[config.mk]
export PLATFORM = ihp-sg13g2
export DESIGN_NAME = pc_unit
export DESIGN_NICKNAME = d
export VERILOG_FILES = /design/src/rtl/pc_unit.sv
export SDC_FILE = /design/constraint.sdc
export NUM_CORES = 1
export LEC_CHECK = 0
export ABC_AREA = 1
export BUFFER_PORTS_ARGS = -buffer_cell sg13g2_buf_1
export CORE_MARGIN = 35
export CORE_UTILIZATION = 40
export DETAILED_ROUTE_END_ITERATION = 10
export PLACE_DENSITY = 0.66
export SYNTH_ARGS = -nofsm -noshare
export SYNTH_HDL_FRONTEND = slang
export SYNTH_SLANG_ARGS = --single-unit
[constraint.sdc]
create_clock -name clk -period 8.1 [get_ports clk]
set_clock_uncertainty 0.2 [all_clocks]
set_input_delay 0.81 -clock clk [delete_from_list [all_inputs] [get_ports clk]]
set_output_delay 0.81 -clock clk [all_outputs]
set_load 0.01 [all_outputs]
[src/rtl/pc_unit.sv]
// Program counter and next-PC selection for the single-cycle core.
// Covers branches, absolute and register jumps, a return-address stack, and exception entry/return.
module pc_unit #(
   parameter int unsigned     XLEN       = 32,
   parameter logic [XLEN-1:0] RESET_PC   = '0,
   parameter logic [31:0]     EXC_VECTOR = 32'h0000_0180,
   parameter int unsigned     RAS_DEPTH  = 4
) (
   input  logic            clk,
   input  logic            reset,
   input  logic            pc_wr,
   input  logic            branch,
   input  logic            jump,
   input  logic            link,
   input  logic            jump_reg,
   input  logic            ret,
   input  logic            exc,
   input  logic            eret,
   input  logic [XLEN-1:0] imm32,
   input  logic [25:0]     imm26,
   input  logic [XLEN-1:0] rs_val,
   output logic [XLEN-1:0] pc,
   output logic [XLEN-1:0] npc,
   output logic [XLEN-1:0] epc,
   output logic            ras_empty,
   output logic            ras_full
);

   localparam int unsigned     PW         = (RAS_DEPTH > 2) ? $clog2(RAS_DEPTH) : 1;
   localparam logic [XLEN-1:0] EXC_PC     = XLEN'(EXC_VECTOR);
   localparam logic [XLEN-1:0] INSN_BYTES = XLEN'(4);
   localparam logic [XLEN-1:0] WORD_MASK  = ~XLEN'(3);
   localparam logic [PW:0]     CNT_FULL   = (PW+1)'(RAS_DEPTH);
   localparam logic [PW:0]     CNT_ONE    = (PW+1)'(1);
   localparam logic [PW-1:0]   PTR_ONE    = PW'(1);

   typedef enum logic [2:0] {
      SRC_EXC,
      SRC_ERET,
      SRC_BRANCH,
      SRC_RAS,
      SRC_REG,
      SRC_JUMP,
      SRC_SEQ
   } npc_src_t;

   logic [XLEN-1:0] pc_q;
   logic [XLEN-1:0] epc_q;
   logic [XLEN-1:0] pc_plus4;
   logic [XLEN-1:0] ras_top;
   logic [XLEN-1:0] ras_mem [RAS_DEPTH];
   logic [PW-1:0]   ras_ptr;
   logic [PW:0]     ras_cnt;
   npc_src_t        src;
   logic            advance;
   logic            do_push;
   logic            do_pop;

   assign pc_plus4  = pc_q + INSN_BYTES;
   // Write pointer addresses the next free slot; the top entry sits just below it.
   assign ras_top   = ras_mem[ras_ptr - PTR_ONE];
   assign ras_empty = (ras_cnt == '0);
   assign ras_full  = (ras_cnt == CNT_FULL);

   always_comb begin
      src = SRC_SEQ;
      if (exc)                             src = SRC_EXC;
      else if (eret)                       src = SRC_ERET;
      else if (branch)                     src = SRC_BRANCH;
      else if (jump_reg && ret && !ras_empty) src = SRC_RAS;
      else if (jump_reg)                   src = SRC_REG;
      else if (jump)                       src = SRC_JUMP;
   end

   always_comb begin
      npc = pc_plus4;
      case (src)
         SRC_EXC:    npc = EXC_PC;
         SRC_ERET:   npc = epc_q;
         SRC_BRANCH: npc = pc_plus4 + imm32;
         SRC_RAS:    npc = ras_top;
         SRC_REG:    npc = rs_val & WORD_MASK;
         SRC_JUMP:   npc = {pc_q[XLEN-1:28], imm26, 2'b00};
         default:    npc = pc_plus4;
      endcase
   end

   // Stack side effects belong only to the winning source of an advancing cycle.
   assign advance = pc_wr && !exc;
   assign do_push = advance && (src == SRC_JUMP) && link;
   assign do_pop  = advance && (src == SRC_RAS);

   always_ff @(posedge clk) begin
      if (reset) begin
         pc_q    <= RESET_PC;
         epc_q   <= '0;
         ras_ptr <= '0;
         ras_cnt <= '0;
      end else begin
         if (exc) begin
            pc_q  <= EXC_PC;
            epc_q <= pc_q;
         end else if (pc_wr) begin
            pc_q <= npc;
         end

         if (do_push) begin
            ras_ptr <= ras_ptr + PTR_ONE;
            if (ras_cnt != CNT_FULL) ras_cnt <= ras_cnt + CNT_ONE;
         end else if (do_pop) begin
            ras_ptr <= ras_ptr - PTR_ONE;
            ras_cnt <= ras_cnt - CNT_ONE;
         end
      end
   end

   // A push into a full stack lands on the oldest entry, which is exactly the slot the pointer names.
   always_ff @(posedge clk) begin
      if (do_push) ras_mem[ras_ptr] <= pc_plus4;
   end

   assign pc  = pc_q;
   assign epc = epc_q;

endmodule

==> impl_results.md, run 1 <==
* TritonCTS clock tree: done
* Worst-path clk slew at 30 ps
* Htree depth at 5
* Reg2reg start: pc[3]
* YS warnings at 1
* GP Congestion at 0.552
* Filler Cell Count at around 3000
* Synthesis-to-finish area growth at 22.1%
* Worst hold-check path type: flip-flop to flip-flop
* Worst Hold End: ras_mem[0][13]
* Rel. slew slack at 65.5%
* Placed Instance Area at 23100 um2
* Crit path capture type: output port
* I/O pin count at 198
* Synth cell types at 33
* DPL Wire Length at 46.3 mm
* WL final at approximately 56 mm
* Setup TNS at 0 ps
* CORE AREA at between 40000 and 50000 um2
* Final Max Slew Viols at 0
* Die area at 86800 um2
* RSZ-0062 raised after global routing: false
* Largest net degree at the start of global routing at 17
* Commonest non-fill, non-tap cells in the layout: buf_1, nor2_1, a21oi_1, dfrbpq_1, tiehi
* Most frequent CP cell: nand3_1
* Max Fclk at ~180 MHz
* N_taps at 0
* Final Setup Violations at 0
* Total GRT Usage at 8.33%
* CP startpoint kind: flip-flop
* Synth Instances at 1402
* Vias in the first global route at 11200
* Post-synthesis xor/xnor area fraction at slightly above 2%
* Share of layout cells above drive strength 1 at 5.04%
* Max VDD drop at 1.82 mV
* Post-route ant nets at 0
* Crit Path Max Fanout at 6
* Vias at 11000
* Wire per inst at 30.0 um
* Failing checks: fanout limit
* CP required at roughly 7100 ps
* Ant diodes at 0
* Post-CTS setup buffers at 0
* Clk Latency, worst-skew pair at 380 ps
* Clk buf depth at 3
* First-pass GRT wire length at 82.0 mm
* Drt first pass iters at 5
* Placed Cells at 1812
* Starting Density at 41.0%
* Hold Crit Start: ras_mem[0][13]
* Dpl ws at between 2000 and 3000 ps
* Slack of the critical path at between 2000 and 3000 ps
* Compound-cell area share of the yosys netlist at 19.5%
* Cell depth of the worst hold path at 2
* Nets at 1963
* FP Rows at 58
* Remaining Overflow, GRT at 0
* Worst reg2reg setup slack at 3700 ps
* Pwr dens at 98.0 nW/um2
* Post-CTS sizing at 0
* Tcrit/Tclk final at 68.2%
* Slowest cell on the critical path: nand3_1
* Root buf cell: buf_8
* CTS Buf Count at 49
* Seq/Total Area, Yosys at ~48%
* Fin. Hold Viols at 0
* Status: complete, but fails checks
* Number of max-fanout violations in the final report at 1
* Hold-fix buffers at CTS at 0
* Length in cells of the worst reg-to-reg path at 37
* Min Tclk post-route at 5520 ps
* Clock Sinks at 197
* Vias/cell at ~6
* Max-Cap Viols at 0
* P_leak at 1630 nW
* #FFs+latches synth at 197
* Crit path arrival time at 4510 ps
* Die height at ~290 um
* Mapped Area at 20200 um2
* Simple logic cell fraction of the synthesized area at 23.0%
* Slew @ Worst Pin at 866 ps
* # port buffers at 195
* Commonest non-fill, non-tap cell in the layout: buf_1
* RR Endpoint: pc[31]
* Non-filler cells, final at 1866
* Initial antenna violation count at 0
* Worst Path Class, Setup: flip-flop to output port
* Synth Area per Inst at 14.4 um2
* Final instance area at 24700 um2
* Detailed-route DRC error count at 0
* Initial drt markers at 461
* CP peak stage delay at 270 ps
* Largest family of logic cells by synthesized area: simple AND/OR/NAND/NOR gates
* Mux contribution to synthesized area at 1.08%
* Die W at 295 um
## metrics by stage
step	hold slack (ps)	power (mW)	util [%]
global route	111	2.48	50.1
finish	91.6	2.42	50.1
global placement	78.3	1.52	46.9
detailed placement	82.9	1.53	46.9
CTS	92.3	2.42	50.1
floorplan	68.2	1.46	-
## kinds of logic (layout without fill, tap and decap cells)
group	Yosys count	count (layout)
AO/OA/AOI/OAI	397	397
XOR/XNOR	28	28
buffers and inverters	204	472
flip-flops	197	197
multiplexers	12	12
other	1	197
AND/OR/NAND/NOR	563	563
## critical path, delay by kind of cell (launching register included)
kind	cells	cell delay, ps
buf+inv	1	120
flops	1	250
simple gates	32	3780
## worst max path at each step
stage	startpoint	to	slack, ps	cells after the start
floorplan	pc[3]	npc[31]	3970	37
global placement	pc[3]	npc[31]	3050	33
detailed placement	pc[3]	npc[31]	3000	33
CTS	pc[3]	npc[31]	2550	33
global route	pc[3]	npc[30]	2080	36
finish	pc[3]	npc[31]	2580	33
## flip-flops by register name, indices dropped and copies added, names as in the netlist
register	flops
ras_mem	128
epc	32
pc	32
ras_cnt	3
ras_ptr	2
## synthesized netlist by cell type
master / instances / area (um2)
nor2_2: 13 / 142
nand3_1: 41 / 372
nand2b_1: 26 / 236
nor2b_2: 3 / 38.1
nand3b_1: 17 / 216
and3_1: 2 / 25.4
buf_4: 5 / 72.6
buf_2: 2 / 18.1
nor2_1: 209 / 1520
nor3_1: 37 / 336
nand4_1: 21 / 229
dfrbpq_1: 197 / 9650
inv_2: 12 / 87.1
mux2_1: 12 / 218
nand2b_2: 1 / 14.5
tiehi: 1 / 7.26
inv_1: 104 / 566
xor2_1: 6 / 87.1
nand2_1: 152 / 1100
a22oi_1: 87 / 944
xnor2_1: 22 / 319
a221oi_1: 26 / 377
a21o_1: 10 / 127
dlygate4sd2_1: 1 / 14.5
nand2_2: 16 / 174
nor4_1: 1 / 10.9
nor2b_1: 18 / 163
a21oi_1: 203 / 1840
and4_1: 1 / 14.5
and2_1: 4 / 36.3
o21ai_1: 71 / 644
buf_1: 80 / 581
or2_1: 1 / 9.07
## cell type report
| class | instances | area, um2 | area share (%) |
|---|---|---|---|
| clock buffer | 49 | 1500 | 6.10 |
| sequential | 197 | 9650 | 39.1 |
| multi-input combinational | 1000 | 9200 | 37.3 |
| timing repair buffer | 302 | 2190 | 8.89 |
| tie | 197 | 1430 | 5.80 |
| clock inverter | 5 | 27.2 | 0.110 |
| inverter | 116 | 653 | 2.65 |
## metal layers
| layer | share of wire (%) | wire length (um) | vias up | global-route usage [%] |
|---|---|---|---|---|
| Metal5 | 0.075 | 42 | - | 0 |
| Metal4 | 3.1 | 1730 | 6 | 0.325 |
| Metal3 | 47 | 26300 | 286 | 14.3 |
| Metal2 | 50 | 27900 | 5080 | 19.1 |
| Metal1 | - | - | 5652 | - |
## report_power, final
group	switching, mW	internal, mW	total [mW]
Combinational	0.108	0.0520	0.160
Sequential	0.0120	1.34	1.36
Clock	0.310	0.588	0.900
Total	0.430	1.98	2.42
No activity file was read; power rests on OpenSTA's default activity.
==> run 2: changes to the inputs <==
Settings changed: PLACE_DENSITY 0.66 to 0.69.
Clock period 8.1 ns to 4.8 ns, I/O delays scaled along.
==> impl_results.md, run 2 (same netlist as run 1, synthesis figures left out) <==
* Status: complete, but fails checks
* Failing checks: fanout limit
* Comb pwr share at 6.8% (+0.2 points)
* TritonCTS clock tree: done
* Post-route ant nets at 0 (unchanged)
* N_taps at 0 (unchanged)
* Initial antenna violation count at 0 (unchanged)
* Worst Path Class, Setup: flip-flop to output port
* Ant diodes at 0 (unchanged)
* First-pass GRT wire length at 82.0 mm (unchanged)
* Die area at 86800 um2 (unchanged)
* Initial drt markers at 644 (+40%)
* Number of max-fanout violations in the final report at 1 (unchanged)
* Starting Density at 41.0% (unchanged)
* # port buffers at 195 (unchanged)
* Filler Cell Count at 2890 (-3.7%)
* Commonest non-fill, non-tap cells in the layout: buf_1, a21oi_1, nor2_1, tiehi, dfrbpq_1
* Crit path capture type: output port
* Slowest cell on the critical path: dfrbpq_2
* Clk buf depth at 3 (unchanged)
* RSZ-0062 raised after global routing: true
* Placed Cells at 1813 (+0.055%)
* Share of layout cells above drive strength 1 at 6.28% (+1.2 points)
* Placed Instance Area at 23100 um2 (about the same)
* Die W at 295 um (unchanged)
* DPL Wire Length at 46.0 mm (-0.52%)
* WL final at 57.0 mm (+1.9%)
* Wire per inst at 29.6 um (-1.3%)
* Total power at 4.08 mW (+69%)
* Psw at 722 uW (+68%)
* FP Rows at 58 (unchanged)
* I/O pin count at 198 (unchanged)
* CP required at 4120 ps (-2970 ps)
* Worst hold-check path type: flip-flop to flip-flop
* Vias at 11400 (+3.3%)
* Synthesis-to-finish area growth at 24.7%
* Drt first pass iters at 4 (-1)
* Rel. slew slack at 74.6% (+9.1 points)
* Final Setup Violations at 0 (unchanged)
* Worst-path clk slew at 30 ps (about the same)
* Die height at 295 um (unchanged)
* Total GRT Usage at 8.36% (+0.031 points)
* Slew @ Worst Pin at 638 ps (-228 ps)
* Largest register by flop count: ras_mem
* Hold WS at 88.7 ps (-2.94 ps)
* CORE AREA at 49300 um2 (unchanged)
* Final Max Slew Viols at 0 (unchanged)
* Max Fclk at 218 MHz
* CTS Buf Count at 49 (unchanged)
* Nets at 2024 (+3.1%)
* Vias in the first global route at 11100 (-0.22%)
* Clock Sinks at 197 (unchanged)
* Detailed-route DRC error count at 0 (unchanged)
* Sequential Power Share at 56.1% (about the same)
* Pwr dens at 162 nW/um2 (+65%)
* Power share of the clock group at 37.1% (about the same)
* Dpl ws at 204 ps (-2790 ps)
* Most frequent CP cell: nor2_2
* Non-filler cells, final at 1927 (+3.3%)
* Crit path arrival time at 3910 ps (-600 ps)
* Largest net degree at the start of global routing at 17 (unchanged)
* Final instance area at 25200 um2 (+2.2%)
* P_leak at 1610 nW (-0.85%)
* Clk Latency, worst-skew pair at 370 ps (about the same)
* CP peak stage delay at 210 ps (-60 ps)
* Vias/cell at 5.91 (about the same)
* GP Congestion at 0.555 (+0.42%)
* Max-Cap Viols at 0 (unchanged)
* Tcrit/Tclk final at a little over nine tenths
* Min Tclk post-route at roughly 4600 ps
* Commonest non-fill, non-tap cell in the layout: buf_1
* Crit Path Max Fanout at 5 (-1)
* Root buf cell: buf_8
* Cell Int Power at 3.35 mW (+69%)
* Sw frac at 17.7% (-0.084 points)
* Fin. Hold Viols at 0 (unchanged)
* Max FFs per register at 128 (unchanged)
* CP startpoint kind: flip-flop
* Remaining Overflow, GRT at 0 (unchanged)
* Htree depth at 5 (unchanged)
* Max VDD drop at 3.82 mV (+110%)
* Slack of the critical path at 213 ps (-2370 ps)
==> run 2: changes by cell type in the layout (fill, tap and decap cells not counted), sizes merged <==
| cell | previous run | this run |
|---|---|---|
| buf | 351 | 412 |
==> run 2: path summary, 6_finish.rpt <==
check,startpoint,to,slack [ps],cells past startpoint
setup / recovery,pc[3],npc[31],210,36
hold / removal,ras_mem[0][12],ras_mem[0][12],90,2
setup reg to reg,pc[3],pc[30],910,37
hold reg to reg,ras_mem[0][12],ras_mem[0][12],90,2
==> run 2: power by group through the flow <==
stage | clock network (mW) | registers [mW] | logic, mW
finish | 1.51 | 2.29 | 0.278
global route | 1.59 | 2.29 | 0.310
CTS | 1.52 | 2.29 | 0.267
detailed placement | 0 | 2.31 | 0.265
global placement | 0 | 2.31 | 0.261
floorplan | 0 | 2.31 | 0.157
==> run 2: cell type report <==
class / instances / area (um2) / area share, %
sequential: 197 / 9650 / 38.3
multi-input combinational: 1000 / 9270 / 36.8
timing repair buffer: 363 / 2650 / 10.5
clock buffer: 49 / 1500 / 5.97
tie: 197 / 1430 / 5.68
inverter: 116 / 655 / 2.60
clock inverter: 5 / 27.2 / 0.108
==> run 2: metal layers <==
metal	track usage (%)	vias to the layer above	wire [um]
Metal5	0	-	23
Metal4	0.0788	3	2100
Metal3	14.1	316	26300
Metal2	19.8	5297	28600
Metal1	-	5775	-
==> run 2: worst max-delay path, delay by kind of cell, from the launching register on <==
| family | cells | cell delay, ps |
|---|---|---|
| DFF | 1 | 210 |
| buffers and inverters | 4 | 290 |
| and+or+nand+nor | 32 | 3050 |
==> run 2: timing repair <==
action	CTS	global route
setup buffers	4	56
resized for setup	1	24
endpoints found under the setup margin	4	8
hold buffers	0	0
pin swaps	1	26
==> run 2: per-stage QoR <==
| step | util, % | TNS, ps |
|---|---|---|
| after CTS | 50.2 | 0 |
| after global routing | 51.1 | -440 |
| after global placement | 47.0 | 0 |
| after floorplan | - | 0 |
| final | 51.1 | 0 |
| after detailed placement | 47.0 | 0 |
